## config.mk

```make
export PLATFORM = ihp-sg13g2
export DESIGN_NAME = simd_mult_pair_issuer
export DESIGN_NICKNAME = d
export VERILOG_FILES = /design/src/rtl/simd_mult_pair_issuer.sv
export SDC_FILE = /design/constraint.sdc
export NUM_CORES = 1
export LEC_CHECK = 0
export ABC_AREA = 1
export BUFFER_PORTS_ARGS = -buffer_cell sg13g2_buf_2
export CORE_MARGIN = 30
export CORE_UTILIZATION = 30
export DETAILED_ROUTE_END_ITERATION = 8
export PLACE_DENSITY = 0.58
export SYNTH_ARGS = -nofsm -noshare
export SYNTH_HDL_FRONTEND = slang
export SYNTH_SLANG_ARGS = --single-unit
```

## constraint.sdc

```tcl
create_clock -name clock_i -period 7 [get_ports clock_i]
set_input_delay 1.4 -clock clock_i [delete_from_list [all_inputs] [get_ports clock_i]]
set_output_delay 1.4 -clock clock_i [all_outputs]
set_load 0.02 [all_outputs]
```

## src/rtl/simd_mult_pair_issuer.sv

```systemverilog
// Pairs consecutive 8x8 multiply requests onto the two lanes of a dual-lane DSP.
// Products return through a LATENCY-aligned tag pipe into an in-order result FIFO.
module simd_mult_pair_issuer #(
    parameter int LATENCY = 1,
    parameter int DEPTH   = 8,
    parameter int TIMEOUT = 4
) (
    input  logic        clock_i,
    input  logic        reset_i,
    input  logic        in_valid_i,
    output logic        in_ready_o,
    input  logic [7:0]  in_a_i,
    input  logic [7:0]  in_b_i,
    input  logic        flush_i,
    output logic        issue_o,
    output logic        pair_o,
    output logic [7:0]  a0_o,
    output logic [7:0]  b0_o,
    output logic [7:0]  a1_o,
    output logic [7:0]  b1_o,
    input  logic [15:0] z0_i,
    input  logic [15:0] z1_i,
    output logic        out_valid_o,
    input  logic        out_ready_i,
    output logic [15:0] out_z_o
);
    localparam int AW = $clog2(DEPTH);
    localparam int CW = AW + 1;
    localparam int TW = $clog2(TIMEOUT) + 1;

    typedef enum logic {ST_EMPTY, ST_HALF} state_t;

    state_t          state_q, state_d;
    logic [TW-1:0]   timer_q, timer_d;
    logic [7:0]      hold_a_q, hold_a_d, hold_b_q, hold_b_d;
    logic            issue_q, issue_d, pair_q, pair_d;
    logic [7:0]      a0_q, a0_d, b0_q, b0_d, a1_q, a1_d, b1_q, b1_d;
    logic [LATENCY-1:0] sr_issue_q, sr_issue_d, sr_pair_q, sr_pair_d;
    logic [AW-1:0]   wr_ptr_q, wr_ptr_d, rd_ptr_q, rd_ptr_d;
    logic [CW-1:0]   count_q, count_d, reserved_q, reserved_d;
    logic [15:0]     mem_q [DEPTH];

    logic            accept, wr0, wr1, rd;
    logic [CW-1:0]   n_wr;
    logic [CW:0]     occupancy;

    // Every accepted request owns a FIFO slot from acceptance until its product lands.
    assign occupancy  = {1'b0, reserved_q} + {1'b0, count_q};
    assign in_ready_o = !reset_i && (occupancy < (CW+1)'(DEPTH));
    assign accept     = in_valid_i && in_ready_o;

    always_comb begin
        state_d  = state_q;
        timer_d  = timer_q;
        hold_a_d = hold_a_q;
        hold_b_d = hold_b_q;
        issue_d  = 1'b0;
        pair_d   = pair_q;
        a0_d     = a0_q;
        b0_d     = b0_q;
        a1_d     = a1_q;
        b1_d     = b1_q;
        case (state_q)
            ST_EMPTY: begin
                if (accept) begin
                    state_d  = ST_HALF;
                    timer_d  = '0;
                    hold_a_d = in_a_i;
                    hold_b_d = in_b_i;
                end
            end
            ST_HALF: begin
                if (accept) begin
                    state_d = ST_EMPTY;
                    issue_d = 1'b1;
                    pair_d  = 1'b1;
                    a0_d    = hold_a_q;
                    b0_d    = hold_b_q;
                    a1_d    = in_a_i;
                    b1_d    = in_b_i;
                end else if (flush_i || timer_q == TW'(TIMEOUT - 1)) begin
                    state_d = ST_EMPTY;
                    issue_d = 1'b1;
                    pair_d  = 1'b0;
                    a0_d    = hold_a_q;
                    b0_d    = hold_b_q;
                    a1_d    = '0;
                    b1_d    = '0;
                end else begin
                    timer_d = timer_q + TW'(1);
                end
            end
            default: state_d = ST_EMPTY;
        endcase
    end

    // Tag pipe: stage 0 follows issue_o by one cycle, so the last stage lines up with z*_i.
    assign sr_issue_d[0] = issue_q;
    assign sr_pair_d[0]  = pair_q;
    for (genvar gi = 1; gi < LATENCY; gi++) begin : g_tag_pipe
        assign sr_issue_d[gi] = sr_issue_q[gi-1];
        assign sr_pair_d[gi]  = sr_pair_q[gi-1];
    end

    always_comb begin
        wr0        = sr_issue_q[LATENCY-1];
        wr1        = sr_issue_q[LATENCY-1] && sr_pair_q[LATENCY-1];
        rd         = out_valid_o && out_ready_i;
        n_wr       = CW'(wr0) + CW'(wr1);
        count_d    = count_q + n_wr - CW'(rd);
        reserved_d = reserved_q + CW'(accept) - n_wr;
        wr_ptr_d   = wr_ptr_q + AW'(n_wr);
        rd_ptr_d   = rd_ptr_q + AW'(rd);
    end

    always_ff @(posedge clock_i or posedge reset_i) begin
        if (reset_i) begin
            state_q    <= ST_EMPTY;
            timer_q    <= '0;
            hold_a_q   <= '0;
            hold_b_q   <= '0;
            issue_q    <= 1'b0;
            pair_q     <= 1'b0;
            a0_q       <= '0;
            b0_q       <= '0;
            a1_q       <= '0;
            b1_q       <= '0;
            sr_issue_q <= '0;
            sr_pair_q  <= '0;
            wr_ptr_q   <= '0;
            rd_ptr_q   <= '0;
            count_q    <= '0;
            reserved_q <= '0;
        end else begin
            state_q    <= state_d;
            timer_q    <= timer_d;
            hold_a_q   <= hold_a_d;
            hold_b_q   <= hold_b_d;
            issue_q    <= issue_d;
            pair_q     <= pair_d;
            a0_q       <= a0_d;
            b0_q       <= b0_d;
            a1_q       <= a1_d;
            b1_q       <= b1_d;
            sr_issue_q <= sr_issue_d;
            sr_pair_q  <= sr_pair_d;
            wr_ptr_q   <= wr_ptr_d;
            rd_ptr_q   <= rd_ptr_d;
            count_q    <= count_d;
            reserved_q <= reserved_d;
        end
    end

    // Lane 0 is older, so it takes the lower slot when both lanes land together.
    always_ff @(posedge clock_i) begin
        if (wr0) mem_q[wr_ptr_q] <= z0_i;
        if (wr1) mem_q[wr_ptr_q + AW'(1)] <= z1_i;
    end

    assign issue_o     = issue_q;
    assign pair_o      = pair_q;
    assign a0_o        = a0_q;
    assign b0_o        = b0_q;
    assign a1_o        = a1_q;
    assign b1_o        = b1_q;
    assign out_valid_o = (count_q != '0);
    assign out_z_o     = out_valid_o ? mem_q[rd_ptr_q] : 16'd0;
endmodule

```

-- Word-level counts from Yosys, hierarchy flattened
Memory sizes are Yosys's and may differ from the RTL's.
Cells that the tools add are included.
- $add $sub $neg: 10
- magnitude comparators: 1
- eq/ne operators: 4
- multiplexer cells: 25
- bitwise gates (word level): 1
- reduce and logical (&&, ||, !) cells: 11
- operator list (operator ; number):
    2-to-1 mux 8 bit ; 7
    2-to-1 mux 16 bit ; 1
    2-to-1 mux 1 bit ; 12
    2-to-1 mux 3 bit ; 3
    adder 3 x 1 -> 3 bit, second input constant ; 2
    inequality test 2 bit, second input constant ; 3
    case mux 3 bit (2 select lines) ; 1
    adder 4 x 4 -> 5 bit ; 1
    < comparator 5 x 4 -> 1 bit, second input constant ; 1
    adder 4 x 1 -> 4 bit ; 1
    adder 4 x 2 -> 4 bit ; 1
    logical AND 1 bit ; 4
    AND reduction 2 bit ; 2
    nonzero test 4 bit ; 1
    subtractor 4 x 1 -> 4 bit ; 1
    subtractor 4 x 2 -> 4 bit ; 1
    adder 3 x 1 -> 3 bit ; 1
    adder 3 x 2 -> 3 bit ; 1
    == test 3 x 2 -> 1 bit, second input constant ; 1
    AND reduction 3 bit ; 1
    adder 1 x 1 -> 2 bit ; 1
    case mux 1 bit (2 select lines) ; 1
    nonzero test 2 bit ; 1
    logical NOT 1 bit ; 1
    2 further kinds ; 2
- flip-flop bits (word level): 70
- memory bits (writable): 128
- input bits: 53
- output and inout bits: 52
- word-level logic and storage cells: 69
- memories kept: 1
- memories (name ; depth ; width ; rd ports ; clocked after memory_dff ; write ports ; RTL line ; text):
    mem_q ; 8 ; 16 ; 1 ; 0 ; 2 ; 41 ; logic [15:0] mem_q [DEPTH];

-- Logic depth before layout (Yosys ltp)
Gate-level depths: netlist of the first run.
- depth in word-level cells: 6
- mapped depth: 15
- depth with buffers taken out: 12

-- Worst setup path before layout of the first run
OpenSTA, ideal clock, no wires.
- path kind: in2out
- start: in reset_i
- end: out in_ready_o
- arrival time: 2869 ps
- data required time: 5600 ps
- slack: 2731 ps
- stages on the path: 5
- buffers on the path: 0
- path through: inv_1 nand2_1 nor2b_2 nand2_1 inv_1
- longest elaborated chain between the ends: 2
- RTL lines (what ; RTL line ; text):
    start: declaration ; 9 ; input logic reset_i,
    logical NOT 1 bit (no source line) ; n/a ;
    logical AND 1 bit ; 49 ; assign in_ready_o = !reset_i && (occupancy < (CW+1)'(DEPTH));
    end: declaration ; 11 ; output logic in_ready_o,
No other way between the ends.

-- Worst setup path after layout of the first run
Same ends and word-level chain as after synthesis.

==> summary.md, run 1 <==
| Metric | Value |
|---|---|
| Status | `finished with violations` |
| Failing checks | `max-fanout violations` |
| Tmin final | `3.42 ns` |
| Largest family of logic cells by synthesized area | `compound AO/OA/AOI/OAI gates` |
| CTS resizes | `0` |
| Vias in the first global route | `9456` |
| Final Hold Viols | `0` |
| Peak VDD IR | `a little over 0.003 V` |
| Die Span X | `about 310 um` |
| Max-cap violations | `0` |
| First-pass GRT wire length | `66500 um` |
| Detail Placement HPWL | `34800 um` |
| Clock Path Buffers | `3` |
| Min Hold Slack | `between 0.2 and 0.25 ns` |
| Rel. slew slack | `78.9%` |
| Worst Setup End Kind | `output port` |
| CP Cell Sequence | `buf_2 > inv_1 > nand2_1 > nor2b_2 > nand2_1 > inv_1 > buf_2` |
| Largest net degree at the start of global routing | `17` |
| IO Pins | `~110` |
| GRT overflow | `0` |
| Gr usage total | `under 10%` |
| CP delay by family, top | `buffers and inverters` |
| Drt initial violations | `around 620` |
| Tapcell Cnt | `0` |
| CP Launch Type | `input pin` |
| Critical Path RT | `5.60 ns` |
| Nets | `between 1500 and 2000` |
| XOR/XNOR Fraction of Synth Area | `1.24%` |
| CTS tree | `built` |
| Part of the cycle the worst path needs | `48.9%` |
| Slew @ Worst Pin | `0.530 ns` |
| Crit. Startpoint | `reset_i` |
| Vias after detailed routing | `9171` |
| CTS buffer count | `49` |
| Clock slew at reported path FFs | `0.03 ns` |
| Compound-Gate Fraction of Synth Area | `19.9%` |
| RSZ-0062 raised after global routing | `false` |
| PwrDens | `203 nW/um^2` |
| WS Path Type | `input pin to output port` |
| Hold WC Path Type | `flip-flop to flip-flop` |
| Worst path max stage delay | `0.12 ns` |
| DRC Markers | `0` |
| Chip height | `309 um` |
| Max Clock Freq | `between 200 and 300 MHz` |
| CP bufs+invs | `4` |
| Multi-input gate area | `6960 um^2` |
| Simple-gate portion of the synthesized area | `between 10% and 20%` |
| Root Driver | `buf_8` |
| Routability-driven placement congestion ratio | `around 0.52` |
| ANT cells | `0` |
| Clock sink total | `198` |
| # setup viols final | `0` |
| Fillers | `around 4000` |
| Power Total | `4.47 mW` |
| Routed Antenna Nets | `0` |
| Commonest non-fill, non-tap cells in the layout | `233 x o21ai_1, 208 x inv_1, 198 x dfrbpq_1` |
| Hold Startpoint | `issue_o$_DFF_PP0_` |
| WL Metal4 | `1940 um` |
| Avg Cell Area, Syn | `14.6 um^2` |
| Synth Register Bits | `a little under 200` |
| Number of H-tree levels | `5` |
| Placed insts | `1523` |
| Hold-fix buffers, CTS | `0` |
| Register area share after synthesis | `51.9%` |
| Later-pin clock latency in the skew report | `around 0.38 ns` |
| Postcts setup bufs | `0` |
| Pins over their fanout limit | `1` |
| Die Area | `~96000 um^2` |
| Setup TNS Final | `0 ns` |
| Area Overhead vs Synth | `17.9%` |
| Ratio of cells with drive above 1 in the final layout | `11.0%` |
| Synth cell types | `26` |
| Slew Limit Fails | `0` |
| Warnings, synthesis | `1` |
| Leak | `2550 nW` |
| IO Port Bufs | `104` |
| Worst path slowest cell | `inv_1` |
| Final non-filler cell total | `~1600` |
| Critical path fanouts, max | `7` |
| Reg-to-reg startpoint | `sr_issue_q$_DFF_PP0_` |
| Worst path arrival time | `2.02 ns` |
| Rows | `65` |
| Most common cell after layout, fill and taps aside | `o21ai_1` |
| Vias per inst | `5.81` |
| DR WL Metal3 | `between 20000 and 25000 um` |
| Mux cell area share after synthesis | `under 10%` |
| Initial Util | `about 30%` |
| DR pass1 iterations | `5` |
| Initial antenna violation count | `0` |
| Clock skew | `0.0107 ns` |
| Layout Utilization | `36.0%` |
| FF/Latch Area | `9700 um^2` |
| DRT Metal2 WL | `22400 um` |
| WL final | `44600 um` |
| Core Area | `61200 um^2` |
| Post-Synthesis Cells | `1277` |
| WL/cell | `about 28 um` |
| Synthesized area | `18700 um^2` |
-- flip-flops by register name (all words and copies together), names as in the netlist, 3 cells and up --
name	count
mem_q	128
a0_o	8
a1_o	8
b0_o	8
b1_o	8
hold_a_q	8
hold_b_q	8
count_q	4
reserved_q	4
rd_ptr_q	3
timer_q	3
wr_ptr_q	3
-- cell type report --
class / instances / share of cell area [%]
Clock buffer: 49 / 6.83
Clock inverter: 6 / 0.148
Inverter: 209 / 5.24
Multi-Input combinational cell: 773 / 31.6
Sequential cell: 198 / 44.0
Tie cell: 128 / 4.22
Timing Repair Buffer: 215 / 7.94
-- per-layer routing --
metal	track usage [%]	share of wire, %	vias up
Metal1	-	-	4787
Metal2	14.5	50	4125
Metal3	10.2	45	257
Metal4	0.320	4.4	2
Metal5	0	0.090	-
-- cell usage after synthesis (all sizes together) --
master | n | share of area [%]
o21ai | 233 | 11
inv | 209 | 6.2
nand2 | 201 | 7.9
dfrbpq | 198 | 52
a21oi | 101 | 4.9
buf | 96 | 4.6
nand3 | 84 | 4.1
a22oi | 64 | 3.7
nor2 | 49 | 2.0
mux2 | 16 | 1.6
xnor2 | 12 | 0.93
nor2b | 5 | 0.26
xor2 | 4 | 0.31
nand2b | 2 | 0.097
nand4 | 1 | 0.058
nor3 | 1 | 0.049
tiehi | 1 | 0.039
-- where the power goes --
group          total [mW]  switching (mW)  internal (mW)
clock                1.04           0.354          0.682
combinational        1.15           0.726          0.429
sequential           2.28           0.139           2.14
total                4.47            1.22           3.25
-- logic make-up (layout without fill, tap and decap cells) --
logic type	Yosys count	after routing
AOI/OAI and AO/OA	398	398
and+or+nand+nor	343	343
buffers and inverters	305	479
DFF	198	198
xor gates and xnor gates	16	16
muxes	16	16
other	1	128
-- stage by stage --
stage / worst slack (ns) / area, um^2
2_1_floorplan: 2.73 / 19600
3_3_place_gp: 3.49 / 20500
3_5_place_dp: 3.54 / 20500
4_1_cts: 3.54 / 22000
5_1_grt: 3.49 / 22000
6_report: 3.58 / 22000
-- worst paths after layout --
kind	to	slack, ns	cells past startpoint
max reg2reg	mem_q[0][15]$_DFFE_PP_	4.97	7
min in group asynchronous	reserved_q[3]$_DFF_PP0_	1.33	2
max	in_ready_o	3.58	7
min reg2reg	sr_issue_q$_DFF_PP0_	0.23	0
max in group asynchronous	a0_o[4]$_DFFE_PP0P_	4.72	6
min	sr_issue_q$_DFF_PP0_	0.23	0
Power figures use the tool's default switching activity.
==> run 2: changes to the inputs <==
clock period = 3.3 ns   (was 7 ns; I/O delays follow)
==> summary.md, run 2 (synthesis results as in run 1) <==
| Metric | Value |
|---|---|
| ANT cells | `0 (unchanged)` |
| Gate power share | `26.0% (was 25.8%)` |
| # setup viols final | `0 (unchanged)` |
| Initial antenna violation count | `0 (unchanged)` |
| Nets | `1629 (was 1627)` |
| DR pass1 iterations | `5 (unchanged)` |
| Critical Path RT | `2.64 ns (was 5.60 ns)` |
| First-pass GRT wire length | `66200 um (was 66500 um)` |
| RSZ-0062 raised after global routing | `false (unchanged)` |
| DR WL Metal3 | `20800 um (was 20300 um)` |
| Setup TNS Final | `0 ns (unchanged)` |
| WL/cell | `28.3 um (about the same)` |
| Worst Setup End Kind | `output port (unchanged)` |
| IO Port Bufs | `104 (unchanged)` |
| Leak | `2550 nW (about the same)` |
| Clock slew at reported path FFs | `0.03 ns (about the same)` |
| Pins over their fanout limit | `1 (unchanged)` |
| Part of the cycle the worst path needs | `75.1%` |
| WS Path Type | `flip-flop to output port (was input pin to output port)` |
| Initial Util | `30.5% (unchanged)` |
| Worst path slowest cell | `dfrbpq_1 (was inv_1)` |
| Core Area | `61200 um^2 (unchanged)` |
| Number of H-tree levels | `5 (unchanged)` |
| Status | `finished with violations (unchanged)` |
| Hold Startpoint | `issue_o$_DFF_PP0_ (unchanged)` |
| Slew Limit Fails | `0 (unchanged)` |
| Rows | `65 (unchanged)` |
| CTS resizes | `0 (unchanged)` |
| DR top layer | `Metal5 (unchanged)` |
| Vias after detailed routing | `9306 (was 9171)` |
| Worst path arrival time | `1.82 ns (was 2.02 ns)` |
| Detail Placement HPWL | `35200 um (was 34800 um)` |
| NetSw | `2.60 mW (was 1.22 mW)` |
| Drt initial violations | `599 (was 618)` |
| Most flop-heavy register | `mem_q (unchanged)` |
| Rel. slew slack | `74.9% (was 78.9%)` |
| Tmin final | `2.48 ns` |
| Most common cell after layout, fill and taps aside | `o21ai_1 (unchanged)` |
| Chip height | `309 um (unchanged)` |
| DRC Markers | `0 (unchanged)` |
| Clock Path Buffers | `3 (unchanged)` |
| Tapcell Cnt | `0 (unchanged)` |
| Max-cap violations | `0 (unchanged)` |
| DRT Metal2 WL | `22100 um (was 22400 um)` |
| WL Metal4 | `1800 um (was 1940 um)` |
| Hold WC Path Type | `flip-flop to flip-flop (unchanged)` |
| CTS tree | `built (unchanged)` |
| Critical path fanouts, max | `8 (was 7)` |
| CP delay by family, top | `buffers and inverters (unchanged)` |
| Peak VDD IR | `0.00811 V (was 0.00302 V)` |
| Clock skew | `0.0233 ns (was 0.0107 ns)` |
| Routability-driven placement congestion ratio | `0.524 (was 0.523)` |
| CP Launch Type | `flip-flop (was input pin)` |
| Root Driver | `buf_8 (unchanged)` |
| Worst path max stage delay | `0.20 ns (was 0.12 ns)` |
| Crit path top cell by count | `buf_1` |
| Switching Fraction | `27.4% (was 27.2%)` |
| Hold-fix buffers, CTS | `0 (unchanged)` |
| Failing checks | `max-fanout violations (unchanged)` |
| Reg-to-reg startpoint | `wr_ptr_q[1]$_DFF_PP0_ (was sr_issue_q$_DFF_PP0_)` |
| Die Span X | `309 um (unchanged)` |
| CTS buffer count | `49 (unchanged)` |
| Gr usage total | `6.13% (was 6.15%)` |
| Slew @ Worst Pin | `0.628 ns (was 0.530 ns)` |
| CP bufs+invs | `6 (was 4)` |
| Clk pwr share | `23.2% (about the same)` |
| Final Hold Viols | `0 (unchanged)` |
| Vias per inst | `5.89 (was 5.81)` |
| Vias in the first global route | `9431 (was 9456)` |
| GRT overflow | `0 (unchanged)` |
| Max Clock Freq | `404 MHz` |
| Routed Antenna Nets | `0 (unchanged)` |
| Die Area | `95800 um^2 (unchanged)` |
| CP Cell Sequence | `inv_1 > buf_1 > buf_1 > buf_1 > buf_1 > a21oi_1 > a22oi_1 > a21oi_1 > buf_2 (was buf_2 > inv_1 > nand2_1 > nor2b_2 > nand2_1 > inv_1 > buf_2)` |
| Later-pin clock latency in the skew report | `0.40 ns (was 0.38 ns)` |
| PwrDens | `431 nW/um^2 (was 203 nW/um^2)` |
| Internal | `6.90 mW (was 3.25 mW)` |
| IO Pins | `105 (unchanged)` |
| Ratio of cells with drive above 1 in the final layout | `10.9% (was 11.0%)` |
| Clock sink total | `198 (unchanged)` |
| WL final | `44700 um (was 44600 um)` |
| Crit. Startpoint | `rd_ptr_q[2]$_DFF_PP0_ (was reset_i)` |
| Largest net degree at the start of global routing | `17 (unchanged)` |
| Commonest non-fill, non-tap cells in the layout | `233 x o21ai_1, 208 x inv_1, 198 x dfrbpq_1 (unchanged)` |
| Max reg flops | `128 (unchanged)` |
| Seq pwr share | `50.8% (was 51.0%)` |
| Postcts setup bufs | `0 (unchanged)` |
| Area Overhead vs Synth | `18.0% (was 17.9%)` |
| Power Total | `9.51 mW (was 4.47 mW)` |
-- run 2: changes by cell type in the layout (fill, tap and decap cells not counted) --
cell   before  now
buf_1     111  113
-- run 2: worst paths after layout --
kind / to / slack (ns) / cells past startpoint
setup / recovery: out_z_o[1] / 0.82 / 9
hold reg to reg: sr_issue_q$_DFF_PP0_ / 0.25 / 0
setup reg to reg: mem_q[7][2]$_DFFE_PP_ / 1.33 / 9
hold / removal: sr_issue_q$_DFF_PP0_ / 0.25 / 0
min in group asynchronous: b1_o[5]$_DFFE_PP0P_ / 0.73 / 3
max in group asynchronous: rd_ptr_q[2]$_DFF_PP0_ / 1.55 / 7
-- run 2: stage by stage --
stage	instances	instance area, um^2	hold slack [ns]	setup slack [ns]	util, %
after global routing	1580	22000	0.292	0.629	36.0
after detailed placement	1525	20500	0.245	1.05	33.5
after CTS	1580	22000	0.268	0.788	36.0
final	1580	22000	0.250	0.823	36.0
after global placement	1525	20500	0.256	1.11	33.5
after floorplan	1404	19600	0.251	0.415	-
-- run 2: routing by layer --
layer | up-vias | track usage, %
Metal5 | - | 0
Metal4 | 3 | 0.0270
Metal1 | 4796 | -
Metal3 | 271 | 10.3
Metal2 | 4236 | 14.7
-- run 2: final cells by class --
| cell class | instances | area, um^2 |
|---|---|---|
| Clock inverter | 6 | 32.7 |
| Multi-Input combinational cell | 773 | 6960 |
| Sequential cell | 198 | 9700 |
| Inverter | 209 | 1150 |
| Tie cell | 128 | 929 |
| Timing Repair Buffer | 217 | 1760 |
| Fill cell | 3976 | 39200 |
| Clock buffer | 49 | 1500 |
-- run 2: worst register-to-register path, delay by kind of cell (launching register included) --
family / cells / stage delay (ns)
flops: 1 / 0.23
compound gates: 1 / 0.09
buf+inv: 4 / 0.68
simple gates: 4 / 0.84
-- run 2: power groups by stage --
stage	registers, mW	logic [mW]	clock network (mW)
CTS	4.84	2.51	2.24
finish	4.83	2.47	2.21
global placement	4.85	2.47	0
detailed placement	4.86	2.49	0
global route	4.90	2.80	2.35
floorplan	4.83	1.62	0
==> run 3: changes to the inputs <==
PLACE_DENSITY = 0.59   (was 0.58)
clock period = 2.2 ns   (was 3.3 ns; I/O delays follow)
==> summary.md, run 3 (synthesis results as in run 1) <==
| Metric | Value |
|---|---|
| Status | `finished with violations (unchanged)` |
| Failing checks | `max-fanout violations (unchanged)` |
| Gate power share | `26.2% (was 26.0%)` |
| Internal | `10.4 mW (was 6.90 mW)` |
| Vias per inst | `5.85 (was 5.89)` |
| Tmin final | `2.03 ns` |
| Slew @ Worst Pin | `0.535 ns (was 0.628 ns)` |
| Pre-CTS setup slack | `0.260 ns (was 1.05 ns)` |
| Design area | `22100 um^2 (was 22000 um^2)` |
| Clock Path Buffers | `3 (unchanged)` |
| WS Path Type | `flip-flop to output port (unchanged)` |
| Crit. Startpoint | `rd_ptr_q[0]$_DFF_PP0_ (was rd_ptr_q[2]$_DFF_PP0_)` |
| Switching Fraction | `27.4% (about the same)` |
| WP depth | `9 (unchanged)` |
| Nets | `1638 (was 1629)` |
| ANT cells | `0 (unchanged)` |
| DRC Markers | `0 (unchanged)` |
| CTS tree | `built (unchanged)` |
| Hold Startpoint | `issue_o$_DFF_PP0_ (unchanged)` |
| Setup ws final | `0.174 ns (was 0.823 ns)` |
| Part of the cycle the worst path needs | `92.1%` |
| Commonest non-fill, non-tap cells in the layout | `233 x o21ai_1, 206 x inv_1, 198 x dfrbpq_1 (was 233 x o21ai_1, 208 x inv_1, 198 x dfrbpq_1)` |
| Most common cell after layout, fill and taps aside | `o21ai_1 (unchanged)` |
| Slew Limit Fails | `0 (unchanged)` |
| Hold path depth | `0 (unchanged)` |
| Most flop-heavy register | `mem_q (unchanged)` |
| CP Launch Type | `flip-flop (unchanged)` |
| Chip height | `309 um (unchanged)` |
| Max reg flops | `128 (unchanged)` |
| Core Area | `61200 um^2 (unchanged)` |
| Initial Util | `30.5% (unchanged)` |
| Reg-to-reg startpoint | `sr_issue_q$_DFF_PP0_ (was wr_ptr_q[1]$_DFF_PP0_)` |
| WL/cell | `28.1 um (was 28.3 um)` |
| Clock sink total | `198 (unchanged)` |
| CP bufs+invs | `4 (was 6)` |
| Die Span X | `309 um (unchanged)` |
| Placed insts | `1534 (was 1525)` |
| Root Driver | `buf_8 (unchanged)` |
| Setup TNS Final | `0 ns (unchanged)` |
| Later-pin clock latency in the skew report | `0.39 ns (was 0.40 ns)` |
| WL final | `44700 um (about the same)` |
| Grt Metal3 use | `10.1% (was 10.3%)` |
| NetSw | `3.91 mW (was 2.60 mW)` |
| R2r endpoint | `mem_q[1][2]$_DFFE_PP_ (was mem_q[7][2]$_DFFE_PP_)` |
| Max Clock Freq | `a little under 500 MHz` |
| Final non-filler cell total | `1589 (was 1580)` |
| Seq pwr share | `50.7% (was 50.8%)` |
| Largest net degree at the start of global routing | `17 (unchanged)` |
| First-pass GRT wire length | `65900 um (was 66200 um)` |
| Max-cap violations | `0 (unchanged)` |
| Metal2 Use GR | `14.4% (was 14.7%)` |
| Detail Placement HPWL | `35100 um (was 35200 um)` |
| # setup viols final | `0 (unchanged)` |
| Vias in the first global route | `9372 (was 9431)` |
| Final Hold Viols | `0 (unchanged)` |
| Number of H-tree levels | `5 (unchanged)` |
| Worst Setup End Kind | `output port (unchanged)` |
| R2R Setup Slk | `0.43 ns (was 1.33 ns)` |
| Routed Antenna Nets | `0 (unchanged)` |
| Pins over their fanout limit | `1 (unchanged)` |
| Clock skew | `0.00805 ns (was 0.0233 ns)` |
| Clock slew at reported path FFs | `0.03 ns (about the same)` |
| Worst path max stage delay | `0.21 ns (was 0.20 ns)` |
| RSZ-0062 raised after global routing | `false (unchanged)` |
| Rows | `65 (unchanged)` |
| Rel. slew slack | `78.7% (was 74.9%)` |
| GRT overflow | `0 (unchanged)` |
| Routability-driven placement congestion ratio | `0.526 (was 0.524)` |
| Critical Path RT | `1.76 ns (was 2.64 ns)` |
| Metal4 usage | `0.311% (was 0.0270%)` |
| Hold endpoint | `sr_issue_q$_DFF_PP0_ (unchanged)` |
| Layout Utilization | `36.2% (was 36.0%)` |
| Worst path arrival time | `1.59 ns (was 1.82 ns)` |
| Drt initial violations | `578 (was 599)` |
| Initial antenna violation count | `0 (unchanged)` |
| Hold WC Path Type | `flip-flop to flip-flop (unchanged)` |
| Die Area | `95800 um^2 (unchanged)` |
| Postcts setup bufs | `0 (unchanged)` |
| Peak VDD IR | `0.00864 V (was 0.00811 V)` |
| Vias after detailed routing | `9290 (was 9306)` |
| Placed Area | `20600 um^2 (was 20500 um^2)` |
| DR pass1 iterations | `5 (unchanged)` |
| CP Cell Sequence | `buf_2 > buf_1 > buf_1 > a21oi_1 > o21ai_1 > nand3_1 > nand2_1 > a21oi_1 > buf_2 (was inv_1 > buf_1 > buf_1 > buf_1 > buf_1 > a21oi_1 > a22oi_1 > a21oi_1 > buf_2)` |
| IO Port Bufs | `104 (unchanged)` |
| Leak | `2550 nW (about the same)` |
| PwrDens | `646 nW/um^2 (was 431 nW/um^2)` |
| CTS buffer count | `49 (unchanged)` |
| CP delay by family, top | `buffers and inverters (unchanged)` |
| R2R cell count | `11 (was 9)` |
| Tapcell Cnt | `0 (unchanged)` |
| Critical path fanouts, max | `8 (unchanged)` |
| Gr usage total | `6.10% (was 6.13%)` |
| Area Overhead vs Synth | `18.5% (was 18.0%)` |
| IO Pins | `105 (unchanged)` |
| Worst path slowest cell | `dfrbpq_1 (unchanged)` |
| Clk pwr share | `23.1% (was 23.2%)` |
| Most Crowded Layer GR | `Metal2 (unchanged)` |
| Ratio of cells with drive above 1 in the final layout | `11.9% (was 10.9%)` |
run 3: area by class of cell:
type                            instances  area (um^2)
Sequential cell                       198         9700
Timing Repair Buffer                  226         1850
Clock inverter                          6         32.7
Tie cell                              128          929
Fill cell                            3976        39100
Multi-Input combinational cell        773         6960
Clock buffer                           49         1500
Inverter                              209         1160
run 3: worst max-delay path by stage:
| stage | to | slack (ns) |
|---|---|---|
| 6_report | out_z_o[7] | 0.17 |
| 4_1_cts | out_z_o[9] | 0.006 |
| 3_5_place_dp | a0_o[0]$_DFFE_PP0P_ | 0.26 |
| 3_3_place_gp | b0_o[2]$_DFFE_PP0P_ | 0.29 |
| 5_1_grt | out_z_o[10] | 0.01 |
| 2_1_floorplan | a1_o[1]$_DFFE_PP0P_ | 0.10 |
run 3: stage by stage:
| step | hold WS [ns] | power, mW |
|---|---|---|
| 2_1_floorplan | 0.251 | 9.67 |
| 3_3_place_gp | 0.233 | 11.0 |
| 3_5_place_dp | 0.238 | 11.0 |
| 4_1_cts | 0.195 | 14.4 |
| 5_1_grt | 0.186 | 15.1 |
| 6_report | 0.229 | 14.3 |
run 3: metal layers:
metal   wire length (um)  share of wire (%)
Metal2             22300                 50
Metal3             20100                 45
Metal4              2210                4.9
Metal5                15              0.034
run 3: power by group through the flow:
stage / clock network [mW] / registers, mW / logic, mW
global route: 3.50 / 7.35 / 4.20
finish: 3.29 / 7.25 / 3.75
CTS: 3.35 / 7.26 / 3.76
detailed placement: 0 / 7.29 / 3.74
floorplan: 0 / 7.25 / 2.42
global placement: 0 / 7.29 / 3.68
run 3: what timing repair did:
item	CTS	global route
hold buffers	0	0
resized for setup	0	11
endpoints found under the setup margin	0	13
